File: src/rtl/mem_arbiter.sv
// -----------------------------------------------------------------------------
// mem_arbiter
//
// Shares one byte-wide memory port between two requesters:
//   port 0 = instruction fetch, port 1 = load/store.
// Every access walks IDLE -> ISSUE -> RESPOND -> RELEASE. Address, write data
// and operation are captured at grant, so requester changes after the grant do
// not disturb the access in flight. Ties are resolved round-robin. After reset
// port 0 wins the first tie.
//
// Ports
//   clk, reset                  single clock, synchronous active-high reset
//   reqN_read / reqN_write      level requests, held until reqN_ready
//   reqN_address                requester address           (ADDR_W)
//   reqN_write_value            requester write data        (DATA_W)
//   reqN_read_value             read data, valid with reqN_ready, held until
//                               the same port's next completion
//   reqN_ready                  one-cycle completion pulse
//   mem_read / mem_write        registered strobes to memory
//   mem_address                 registered address to memory
//   mem_write_value             registered write data to memory
//   mem_read_value              memory read data
//   mem_ready                   memory completion level, drops after strobes drop
//   err                         (ARB_TIMEOUT_EN only) one-cycle watchdog pulse
//
// Build option
//   ARB_TIMEOUT_EN : adds the err output and a 4-bit watchdog. If memory stays
//                    silent for TIMEOUT_CYCLES cycles in ISSUE, the access is
//                    completed with read data 0 and err pulsed with reqN_ready.
//                    Without it, ISSUE waits indefinitely.
// -----------------------------------------------------------------------------
module mem_arbiter #(
  parameter int ADDR_W         = 8,
  parameter int DATA_W         = 8,
  parameter int TIMEOUT_CYCLES = 15
) (
  input  logic              clk,
  input  logic              reset,
  input  logic              req0_read,
  input  logic              req0_write,
  input  logic [ADDR_W-1:0] req0_address,
  input  logic [DATA_W-1:0] req0_write_value,
  output logic [DATA_W-1:0] req0_read_value,
  output logic              req0_ready,
  input  logic              req1_read,
  input  logic              req1_write,
  input  logic [ADDR_W-1:0] req1_address,
  input  logic [DATA_W-1:0] req1_write_value,
  output logic [DATA_W-1:0] req1_read_value,
  output logic              req1_ready,
  output logic              mem_read,
  output logic              mem_write,
  output logic [ADDR_W-1:0] mem_address,
  output logic [DATA_W-1:0] mem_write_value,
  input  logic [DATA_W-1:0] mem_read_value,
  input  logic              mem_ready
`ifdef ARB_TIMEOUT_EN
  ,
  output logic              err
`endif
);

  // The watchdog counter is 4 bits wide, so the limit has to fit in it.
  if (TIMEOUT_CYCLES < 1 || TIMEOUT_CYCLES > 16) begin : g_timeout_range
    $error("mem_arbiter: TIMEOUT_CYCLES must be in 1..16");
  end

  typedef enum logic [1:0] {
    IDLE    = 2'd0,
    ISSUE   = 2'd1,
    RESPOND = 2'd2,
    RELEASE = 2'd3
  } state_t;

  state_t            state_q, state_d;
  logic              last_grant_q, last_grant_d;
  logic              grant_q, grant_d;
  logic              mem_read_q, mem_read_d;
  logic              mem_write_q, mem_write_d;
  logic [ADDR_W-1:0] mem_address_q, mem_address_d;
  logic [DATA_W-1:0] mem_write_value_q, mem_write_value_d;
  logic [DATA_W-1:0] read_value0_q, read_value0_d;
  logic [DATA_W-1:0] read_value1_q, read_value1_d;
  logic              ready0_q, ready0_d;
  logic              ready1_q, ready1_d;
  logic              pend0, pend1;
  logic              pick;

`ifdef ARB_TIMEOUT_EN
  localparam logic [3:0] TMO_LAST = 4'(TIMEOUT_CYCLES - 1);

  logic [3:0] tmo_cnt_q, tmo_cnt_d;
  logic       timed_out_q, timed_out_d;
  logic       err_q, err_d;
`endif

  assign pend0 = req0_read | req0_write;
  assign pend1 = req1_read | req1_write;

  always_comb begin
    state_d           = state_q;
    last_grant_d      = last_grant_q;
    grant_d           = grant_q;
    mem_read_d        = mem_read_q;
    mem_write_d       = mem_write_q;
    mem_address_d     = mem_address_q;
    mem_write_value_d = mem_write_value_q;
    read_value0_d     = read_value0_q;
    read_value1_d     = read_value1_q;
    ready0_d          = 1'b0;
    ready1_d          = 1'b0;
    pick              = 1'b0;
`ifdef ARB_TIMEOUT_EN
    tmo_cnt_d         = tmo_cnt_q;
    timed_out_d       = timed_out_q;
    err_d             = 1'b0;
`endif

    case (state_q)
      IDLE: begin
        // A ready level left over from outside must clear before a new issue,
        // otherwise it would complete the access immediately.
        if ((pend0 || pend1) && !mem_ready) begin
          pick              = (pend0 && pend1) ? ~last_grant_q : pend1;
          grant_d           = pick;
          last_grant_d      = pick;
          mem_address_d     = pick ? req1_address     : req0_address;
          mem_write_value_d = pick ? req1_write_value : req0_write_value;
          // Read wins when a requester raises both.
          mem_read_d        = pick ? req1_read : req0_read;
          mem_write_d       = pick ? (req1_write & ~req1_read)
                                   : (req0_write & ~req0_read);
`ifdef ARB_TIMEOUT_EN
          tmo_cnt_d         = 4'd0;
          timed_out_d       = 1'b0;
`endif
          state_d           = ISSUE;
        end
      end

      ISSUE: begin
        if (mem_ready) begin
          if (grant_q) read_value1_d = mem_read_value;
          else         read_value0_d = mem_read_value;
          mem_read_d  = 1'b0;
          mem_write_d = 1'b0;
          state_d     = RESPOND;
        end
`ifdef ARB_TIMEOUT_EN
        else if (tmo_cnt_q == TMO_LAST) begin
          if (grant_q) read_value1_d = '0;
          else         read_value0_d = '0;
          mem_read_d  = 1'b0;
          mem_write_d = 1'b0;
          timed_out_d = 1'b1;
          state_d     = RESPOND;
        end else begin
          tmo_cnt_d = tmo_cnt_q + 4'd1;
        end
`endif
      end

      RESPOND: begin
        ready0_d = ~grant_q;
        ready1_d = grant_q;
`ifdef ARB_TIMEOUT_EN
        err_d    = timed_out_q;
`endif
        state_d  = RELEASE;
      end

      RELEASE: begin
        if (!mem_ready) state_d = IDLE;
      end

      default: state_d = IDLE;
    endcase
  end

  always_ff @(posedge clk) begin
    if (reset) begin
      state_q           <= IDLE;
      last_grant_q      <= 1'b1;
      grant_q           <= 1'b0;
      mem_read_q        <= 1'b0;
      mem_write_q       <= 1'b0;
      mem_address_q     <= '0;
      mem_write_value_q <= '0;
      read_value0_q     <= '0;
      read_value1_q     <= '0;
      ready0_q          <= 1'b0;
      ready1_q          <= 1'b0;
`ifdef ARB_TIMEOUT_EN
      tmo_cnt_q         <= 4'd0;
      timed_out_q       <= 1'b0;
      err_q             <= 1'b0;
`endif
    end else begin
      state_q           <= state_d;
      last_grant_q      <= last_grant_d;
      grant_q           <= grant_d;
      mem_read_q        <= mem_read_d;
      mem_write_q       <= mem_write_d;
      mem_address_q     <= mem_address_d;
      mem_write_value_q <= mem_write_value_d;
      read_value0_q     <= read_value0_d;
      read_value1_q     <= read_value1_d;
      ready0_q          <= ready0_d;
      ready1_q          <= ready1_d;
`ifdef ARB_TIMEOUT_EN
      tmo_cnt_q         <= tmo_cnt_d;
      timed_out_q       <= timed_out_d;
      err_q             <= err_d;
`endif
    end
  end

  assign mem_read        = mem_read_q;
  assign mem_write       = mem_write_q;
  assign mem_address     = mem_address_q;
  assign mem_write_value = mem_write_value_q;
  assign req0_read_value = read_value0_q;
  assign req1_read_value = read_value1_q;
  assign req0_ready      = ready0_q;
  assign req1_ready      = ready1_q;
`ifdef ARB_TIMEOUT_EN
  assign err             = err_q;
`endif

endmodule

File: config.mk
export PLATFORM = ihp-sg13g2
export DESIGN_NAME = mem_arbiter
export DESIGN_NICKNAME = d
export VERILOG_FILES = /design/src/rtl/mem_arbiter.sv
export SDC_FILE = /design/constraint.sdc
export NUM_CORES = 1
export LEC_CHECK = 0
export BUFFER_PORTS_ARGS = -buffer_cell sg13g2_buf_4
export CORE_MARGIN = 24
export CORE_UTILIZATION = 45
export DETAILED_ROUTE_END_ITERATION = 12
export PLACE_DENSITY = 0.75
export SYNTH_ARGS = -nofsm -noshare
export SYNTH_HDL_FRONTEND = slang
export SYNTH_SLANG_ARGS = --single-unit
export TNS_END_PERCENT = 20
File: constraint.sdc
create_clock -name clk -period 1.15 [get_ports clk]
set_input_delay 0.23 -clock clk [delete_from_list [all_inputs] [get_ports clk]]
set_output_delay 0.23 -clock clk [all_outputs]
set_load 0.01 [all_outputs]
Word-level counts from Yosys, hierarchy flattened:

Cells that the tools add are included.
Widths: inputs -> output; s select.

* register bits after elaboration: 40
* bits of input ports: 47
* word-level logic and storage cells: 52

* equality and inequality tests: 6
* muxes and demuxes: 14
* bitwise operators: 9
* reductions and logical operators: 12

Operator list (count)
* $mux 8: 2
* $reduce_and 3->1: 4
* $pmux 2 s4: 1
* $mux 1: 6
* $mux 2: 3
* $ne 2x2->1 const B: 3
* $not 1->1: 5
* $eq 2x2->1 const B: 2
* $pmux 1 s2: 2
* $and 1x1->1: 2
* $eq 2x1->1 const B: 1
* $logic_and 1x1->1: 2
* $logic_not 2->1: 1
* $or 1x1->1: 2
* $reduce_and 2->1: 1
* $reduce_bool 2->1: 1
* $reduce_or 2->1: 1
* $logic_not 1->1: 1
* $logic_or 1x1->1: 1

Depth between registers and ports, before layout:

Gate-level depths: netlist of run 1.

* word-level depth: 6
* gate-level depth with buffers: 6
* depth with buffers taken out: 4

Least setup slack after synthesis of run 1:

OpenSTA, ideal clock, no wires.

* kind: input to register
* from: input port req0_read
* to: register mem_address_q[6], in the netlist mem_address[6]
* data arrival time: 0.842 ns
* slack: 0.170 ns
* stages on the path: 5
* buffers on the path: 1
* cell sequence: o21ai_1 -> nor2b_2 -> buf_8 -> nand2_1 -> a221oi_1

* longest elaborated chain between the ends: 4

RTL lines
* start: declaration: RTL line 39 `input logic req0_read,`
* $or 1x1->1 *: RTL line 97 `assign pend0 = req0_read | req0_write;`
* $logic_and 1x1->1 or $logic_or 1x1->1 (tied branches): RTL line 124, 123
* $mux 1 or $logic_and 1x1->1 (tied branches): RTL line 124, 123
* $mux 8 or $reduce_and 2->1 (tied branches)
* end signal: assignment: RTL line 204 `mem_address_q <= mem_address_d;`
* end: declaration: RTL line 80 `logic [ADDR_W-1:0] mem_address_q, mem_address_d;`

Mark *: on every way between the ends. The rest lies on a longest branch, timed or not.
A chain may end at the register's enable or synchronous reset.

Worst setup path after layout of run 1:

* from: register state_q[1]
* to: register mem_write_value_q[3], in the netlist mem_write_value[3]

* longest elaborated chain between the ends: 2

RTL lines
* start: declaration: RTL line 75 `state_t state_q, state_d;`
* start signal: assignment: RTL line 199 `state_q <= state_d;`
* $logic_not 2->1: RTL line 119 `case (state_q)`
* $reduce_and 2->1 (no line)
* end signal: assignment: RTL line 205 `mem_write_value_q <= mem_write_value_d;`
* end: declaration: RTL line 81 `logic [DATA_W-1:0] mem_write_value_q, mem_write_value_d;`

Every way passes these cells.

==> results of run 1 <==
==> power breakdown <==
group          total (mW)  switching, mW  internal [mW]
clock network       0.594          0.307          0.287
registers            2.01         0.0296           1.98
logic               0.423          0.195          0.228
==> per-layer routing <==
metal   up-vias  global-route usage  routed length, um
Metal1      981                   -                  -
Metal2      768               0.168               4820
Metal5        -                   0                  0
Metal3       22               0.101               3560
Metal4        0                   0                120
==> synthesized netlist by cell type <==
| cell type | number |
|---|---|
| nor4_1 | 1 |
| o21ai_1 | 10 |
| nor2_1 | 3 |
| buf_8 | 3 |
| nand3_1 | 1 |
| nor2b_1 | 2 |
| inv_1 | 18 |
| nor2b_2 | 1 |
| nand3b_1 | 2 |
| or3_1 | 1 |
| dfrbpq_1 | 40 |
| tiehi | 1 |
| a21oi_1 | 38 |
| nor3_1 | 4 |
| nand2b_2 | 1 |
| nand2b_1 | 3 |
| buf_1 | 8 |
| a221oi_1 | 16 |
| nand2_1 | 45 |
| and2_1 | 1 |
| or4_1 | 1 |
| buf_2 | 3 |
==> how the worst max path moves through the flow <==
stage / from / end / slack (ns) / cells past startpoint
2_1_floorplan: req0_read / mem_address[6] / 0.17 / 5
3_3_place_gp: req0_read / mem_address[2] / -0.05 / 6
3_5_place_dp: req0_read / mem_write_value[3] / -0.07 / 6
4_1_cts: state_q[1] / mem_write_value[3] / 0.08 / 4
5_1_grt: state_q[1] / mem_write_value[3] / 0.005 / 4
6_report: state_q[1] / mem_write_value[3] / 0.10 / 4
==> registers in the layout (all words and copies together), names as in the netlist <==
| register | cells |
|---|---|
| req0_ready | 1 |
| mem_write_value | 8 |
| mem_read | 1 |
| mem_write | 1 |
| req0_read_value | 8 |
| last_grant_q | 1 |
| grant_q | 1 |
| state_q | 2 |
| req1_ready | 1 |
| req1_read_value | 8 |
| mem_address | 8 |
==> kinds of logic after synthesis <==
logic type | count (synthesis)
other | 1
DFF | 40
buffers and inverters | 32
and+or+nand+nor | 66
AOI/OAI and AO/OA | 64
==> per-stage QoR <==
step	area (um^2)	TNS (ns)	hold slack [ns]
after floorplan	3710	0	0.263
after global placement	5000	-0.362	0.282
after detailed placement	5000	-0.700	0.285
after CTS	5130	0	0.164
after global routing	5130	0	0.156
final	5130	0	0.174
==> cells in the final DEF, fill, tap and decap left out, drive strengths merged <==
cell type | netlist | routed
nor2 | 3 | 3
nand2b | 4 | 4
nor2b | 3 | 3
o21ai | 10 | 10
a221oi | 16 | 16
buf | 14 | 121
inv | 18 | 18
nor4 | 1 | 1
or3 | 1 | 1
and2 | 1 | 1
nor3 | 4 | 4
nand3 | 1 | 1
a21oi | 38 | 38
nand3b | 2 | 2
nand2 | 45 | 45
or4 | 1 | 1
tiehi | 1 | 40
dfrbpq | 40 | 40
==> cell type report <==
type	instances	area (um^2)	share of cell area
multi-input cells	130	1210	0.235
repair buffers	112	1450	0.282
inverters	18	98.0	0.0191
clock buffers	9	131	0.0254
flip-flops and latches	40	1960	0.382
tie cells	40	290	0.0565
==> results.cfg, run 1 <==
[timing]
drv_fanout = 0
timing.final.hold_violations = 0
maxSlewHeadroom = 0.914
max_freq_ghz = 0.954
worst_pin_slew_ns = 0.216
post-route-period-util = 0.912
finalCriticalPeriod_ns = 1.05
final_max_slew_viol_count = 0
clock_skew_ns = 0.00603
setup_ws_ns = 0.102
rsz0062_at_grt = false
finalSetupViolCount = 0

[grt]
antenna_found_initial = 0
grt_first_pass_wirelength_um = 12900
grt_max_degree = 9
grt_pass1_vias = 1980
track_usage = 0.0654
grt_overflow = 0

[critical_path]
cp_max_fo = 8
path_delay_family = simple AND/OR/NAND/NOR gates
path_buf_inv = 2
required_ns = 1.22
crit-reg2reg-capture = mem_write_value[3]
r2r_cells = 4
slowest_delay_ns = 0.29
reg2reg_slack_ns = 0.10
criticalPathCategory = flop to flop
path_cells = or4_1 > buf_2 > buf_1 > a221oi_1
arrival_ns = 1.12
critPathLaunchType = flop
cp-end-kind = flop
crit_slowest_cell = or4_1
r2r-start = state_q[1]

[power_and_ir_drop]
peakVddDrop_mv = 4.53
power.total_mw = 3.03
powerDensity_nw_per_um2 = 589
leakage_nw = 165

[clock_tree]
clk_pin_slew_ns = 0.04
cts_tree = built
postCtsResizedCells = 0
numCtsBuffers = 9
cts_hold_buffers = 0
cts_setup_buffers = 0
clock_sinks = 40
clk_latency_ns = 0.22
clockBufferDepth = 2
cts-root-buf = buf_4
h-tree-depth = 3

[logic_synthesis]
syn_area_per_cell_um2 = 16.9
synth_top_area_share = 0.572
synth.cell_area_um2 = 3430
synthXorXnorAreaFrac = 0
yosys.area_share.simple = 0.157
ys_ff_latch = 40
synth_cells = 203
synthTopCellsByArea = dfrbpq_1 57%, a21oi_1 10%, nand2_1 9.5%
synth_cell_type_count = 22
synth_seq_area_share = 0.572
synth_area_leader_cell = dfrbpq_1
ys_warn_count = 1
synth_comb_area_leader = compound AO/OA/AOI/OAI gates
synth_compound_area_frac = 0.195
synth_mux_area_frac = 0

[min_path]
hp-start = reset
worstHoldPathType = input pin to flop
holdPathEnd = mem_read
hold_path_depth = 2

[die]
die_h_um = 135
dieArea_um2 = 18300
ios = 83
num_rows = 22
well_tap_count = 0
start_util = 0.474
fp.coreArea_um2 = 7220
fp.dieW_um = 135

[route]
dr.first_iter.drc_count = 140
totalWireLength_um = 8500
antenna_left = 0
num_vias = 1771
drc_errors = 0
viasPerCell = 5.07
firstDrtPassIters = 4
drt-wirelength-per-cell_um = 24.4

[cells_and_area]
num_antenna_cells = 0
drive_gt1_frac = 0.292
fillers = 360
fin_nets = 398
finalNonFillerCells = 349
utilization = 0.711
area_growth_pct = 49.8

[place]
gp_congestion = 0.553
port_buffers = 82
dp_hpwl_um = 7260
place_ws_ns = -0.0682
dp_cells = 340

[run]
cap_violations = 0

[run_status]
outcome = complete, no violations
No activity file was read; power rests on OpenSTA's default activity.
==> run 2: changes to the inputs <==
==> constraint.sdc (replaced) <==
create_clock -name clk -period 1.16 [get_ports clk]
set_input_delay 0.232 -clock clk [delete_from_list [all_inputs] [get_ports clk]]
set_output_delay 0.232 -clock clk [all_outputs]
set_load 0.01 [all_outputs]
==> results.cfg, run 2 (same netlist as run 1, synthesis figures left out) <==
[clock_tree]
cts_tree = built
clk_latency_ns = 0.22
cts-root-buf = buf_4
clock_sinks = 40
cts_setup_buffers = 0
cts_hold_buffers = 0
h-tree-depth = 3
clk_pin_slew_ns = 0.04
numCtsBuffers = 9
clockBufferDepth = 2
postCtsResizedCells = 0

[timing]
worst_pin_slew_ns = 0.211
maxSlewHeadroom = 0.916
hold_ws_ns = 0.171
drv_fanout = 0
rsz0062_at_grt = false
finalSetupViolCount = 0
setup_ws_ns = 0.122
clock_skew_ns = 0.00644
timing.final.hold_violations = 0
final_max_slew_viol_count = 0
max_freq_ghz = 0.963
finalCriticalPeriod_ns = 1.04
tns_ns = 0
post-route-period-util = 0.895

[power_and_ir_drop]
leakage_nw = 160
powerDensity_nw_per_um2 = 578
peakVddDrop_mv = 6.69

[grt]
grt_first_pass_wirelength_um = 12700
grt_overflow = 0
grt_pass1_vias = 1934
grt_max_degree = 9
antenna_found_initial = 0
track_usage = 0.0641

[route]
dr.first_iter.drc_count = 104
drt-wirelength-per-cell_um = 23.3
firstDrtPassIters = 4
drc_errors = 0
totalWireLength_um = 8270
viasPerCell = 5.06
num_vias = 1797
antenna_left = 0

[place]
place_ws_ns = -0.0709
gp_congestion = 0.545
dp_hpwl_um = 7140
dp_cells = 346
port_buffers = 82

[critical_path]
cp-end-kind = flop
path_cells = or4_1 > buf_2 > buf_1 > a221oi_1
crit_slowest_cell = or4_1
r2r-start = state_q[1]
criticalPathCategory = flop to flop
r2r_cells = 4
critPathLaunchType = flop
cp_max_fo = 8
required_ns = 1.24
slowest_delay_ns = 0.30
arrival_ns = 1.12
crit_start = state_q[1]
crit-reg2reg-capture = mem_write_value[4]
reg2reg_slack_ns = 0.12

[cells_and_area]
mostFrequentLayoutCells = 94 x buf_4, 45 x nand2_1, 40 x dfrbpq_1, 40 x tiehi, 38 x a21oi_1
layout_commonest_cell = buf_4
area_growth_pct = 50.8
drive_gt1_frac = 0.285
num_antenna_cells = 0
fin_nets = 404
finalNonFillerCells = 355

[min_path]
hold_path_depth = 2
holdPathEnd = mem_address[1]
worstHoldPathType = input pin to flop
hp-start = reset

[die]
well_tap_count = 0
num_rows = 22
ios = 83
fp.dieW_um = 135
fp.coreArea_um2 = 7220
dieArea_um2 = 18300
start_util = 0.474
die_h_um = 135

[run_status]
outcome = complete, no violations

[run]
cap_violations = 0
## run 2: cell types whose count changed in the layout (fill, tap and decap cells not counted), sizes merged
cell | previous run | this run
buf | 121 | 127
## run 2: final cells by class
cell class                 instances  area, um^2
inverter                          18        98.0
fill                             371        2060
timing repair buffer             118        1480
sequential                        40        1960
tie                               40         290
multi-input combinational        130        1210
clock buffer                       9         131
## run 2: through the flow
step / utilization / total power [mW] / instance area, um^2
final: 0.715 / 2.99 / 5170
after global routing: 0.715 / 3.11 / 5170
after CTS: 0.715 / 3.01 / 5170
after detailed placement: 0.697 / 2.43 / 5040
after global placement: 0.697 / 2.43 / 5040
after floorplan: - / 2.19 / 3710
## run 2: worst max-delay path by stage
stage	end	slack (ns)	cells after the start
2_1_floorplan	mem_address[6]	0.18	5
3_3_place_gp	mem_write_value[2]	-0.03	6
3_5_place_dp	mem_write_value[2]	-0.07	6
4_1_cts	mem_write_value[4]	0.10	4
5_1_grt	mem_write_value[4]	0.02	4
6_report	mem_write_value[4]	0.12	4
## run 2: critical path, delay by kind of cell, from the launching register on
family / cells / cell delay, ns
and+or+nand+nor: 1 / 0.30
buffers and inverters: 2 / 0.25
DFF: 1 / 0.21
AOI/OAI and AO/OA: 1 / 0.15
## run 2: report_power, final
group / switching, mW / internal, mW / total (mW)
Clock: 0.295 / 0.284 / 0.579
Sequential: 0.0298 / 1.96 / 1.99
Combinational: 0.191 / 0.226 / 0.417
Total: 0.516 / 2.47 / 2.99
## run 2: layer usage
metal / global-route usage / up-vias / wire [um]
Metal2: 0.169 / 785 / 4660
Metal5: 0 / - / 0
Metal4: 0 / 0 / 128
Metal1: - / 992 / -
Metal3: 0.0957 / 20 / 3480
==> run 3: changes to the inputs <==
--- a/config.mk
+++ b/config.mk
@@ -7,9 +7,9 @@
 export LEC_CHECK = 0
 export BUFFER_PORTS_ARGS = -buffer_cell sg13g2_buf_4
 export CORE_MARGIN = 24
-export CORE_UTILIZATION = 45
+export CORE_UTILIZATION = 49
 export DETAILED_ROUTE_END_ITERATION = 12
-export PLACE_DENSITY = 0.75
+export PLACE_DENSITY = 0.81
 export SYNTH_ARGS = -nofsm -noshare
 export SYNTH_HDL_FRONTEND = slang
 export SYNTH_SLANG_ARGS = --single-unit
==> results.cfg, run 3 (same netlist as run 1, synthesis figures left out) <==
[place]
dpl_cell_area_um2 = 5010
port_buffers = 82
gp_congestion = 0.555
dp_hpwl_um = 7030

[clock_tree]
clockBufferDepth = 2
cts-root-buf = buf_4
numCtsBuffers = 9
postCtsResizedCells = 0
clk_latency_ns = 0.23
h-tree-depth = 3
clk_pin_slew_ns = 0.04
clock_sinks = 40
cts_setup_buffers = 0
cts_tree = built
cts_hold_buffers = 0

[min_path]
holdPathEnd = mem_write_value[7]
worstHoldPathType = input pin to flop
hold_path_depth = 2
hp-start = reset

[timing]
finalCriticalPeriod_ns = 1.03
timing.final.hold_violations = 0
maxSlewHeadroom = 0.905
final_max_slew_viol_count = 0
worst_pin_slew_ns = 0.237
clock_skew_ns = 0.00286
drv_fanout = 0
post-route-period-util = 0.887
rsz0062_at_grt = false
max_freq_ghz = 0.972
hold_ws_ns = 0.163
finalSetupViolCount = 0

[grt]
grt_first_pass_wirelength_um = 12900
grt.metal3_usage = 0.102
grt_pass1_vias = 1995
track_usage = 0.0673
grt_max_degree = 9
use_metal4 = 0.000526
grtUsagemetal2 = 0.175
grt.busiest_layer = Metal2
antenna_found_initial = 0
grt_overflow = 0

[power_and_ir_drop]
combPwrFrac = 0.139
power.total_mw = 2.98
seq_power_share = 0.669
pwr-share-clk = 0.191
leakage_nw = 131
power.internal_mw = 2.47
netSwitchingPower_uw = 509
swShare = 0.171
powerDensity_nw_per_um2 = 580
peakVddDrop_mv = 2.39

[route]
antenna_left = 0
viasPerCell = 5.16
num_vias = 1810
firstDrtPassIters = 4
drc_errors = 0
drt-wirelength-per-cell_um = 23.4
dr.first_iter.drc_count = 113
totalWireLength_um = 8210

[critical_path]
path_buf_inv = 2
r2r_cells = 4
arrival_ns = 1.11
path_cells = or4_1 > buf_2 > buf_1 > a221oi_1
slowest_delay_ns = 0.30
path_delay_family = simple AND/OR/NAND/NOR gates
reg2reg_slack_ns = 0.13
crit_slowest_cell = or4_1
cp_max_fo = 8
cp-end-kind = flop
crit-reg2reg-capture = mem_write_value[2]
criticalPathCategory = flop to flop
critPathLaunchType = flop
r2r-start = state_q[1]
required_ns = 1.24

[cells_and_area]
drive_gt1_frac = 0.288
fin_area_um2 = 5140
layout_commonest_cell = buf_4
num_antenna_cells = 0
fillers = 297
area_growth_pct = 49.9
mostFrequentLayoutCells = 91 x buf_4, 45 x nand2_1, 40 x dfrbpq_1, 40 x tiehi, 38 x a21oi_1
fin_nets = 400

[die]
fp.dieW_um = 132
fp.coreArea_um2 = 6630
ios = 83
start_util = 0.517
well_tap_count = 0
die_h_um = 132
num_rows = 21
dieArea_um2 = 17300

[run_status]
outcome = complete, no violations

[run]
cap_violations = 0
## run 3: cell types whose count changed in the layout (fill, tap and decap cells not counted), sizes merged
| cell | previous run | this run |
|---|---|---|
| buf | 127 | 123 |
## run 3: area by class of cell
cell class / count / area [um^2] / area share
flip-flops and latches: 40 / 1960 / 0.381
repair buffers: 114 / 1450 / 0.283
multi-input cells: 130 / 1210 / 0.235
tie cells: 40 / 290 / 0.0565
clock buffers: 9 / 131 / 0.0254
inverters: 18 / 98.0 / 0.0191
## run 3: routing by layer
layer / vias to the layer above / wire (um) / share of wire
Metal4: 0 / 203 / 0.025
Metal3: 27 / 3370 / 0.41
Metal2: 801 / 4630 / 0.56
Metal5: - / 0 / 0
Metal1: 982 / - / -
## run 3: per-stage QoR
step | util | instances | setup TNS (ns) | setup slack [ns]
floorplan | - | 242 | 0 | 0.178
global placement | 0.755 | 342 | -0.0438 | -0.0150
detailed placement | 0.755 | 342 | -0.831 | -0.0765
CTS | 0.775 | 351 | 0 | 0.116
global route | 0.775 | 351 | 0 | 0.0433
finish | 0.775 | 351 | 0 | 0.131
## run 3: power by group through the flow
stage	Combinational (mW)	Sequential [mW]	Clock (mW)
2_1_floorplan	0.173	2.02	0
3_3_place_gp	0.405	2.01	0
3_5_place_dp	0.417	2.02	0
4_1_cts	0.420	1.99	0.583
5_1_grt	0.460	2.00	0.642
6_report	0.415	1.99	0.571
## run 3: worst max-delay path by stage
stage / startpoint / end / cells after the start
after detailed placement: req0_read / mem_address[5] / 6
after floorplan: req0_read / mem_address[6] / 5
after global routing: last_grant_q / mem_write_value[0] / 5
final: state_q[1] / mem_write_value[2] / 4
after CTS: req0_read / mem_address[2] / 6
after global placement: req0_read / mem_write_value[2] / 6
## run 3: worst reg2reg max path, stage delays in order, from the launching register on
cell and delay (ns):
dfrbpq_1 0.21, or4_1 0.30, buf_2 0.14, buf_1 0.09, a221oi_1 0.14
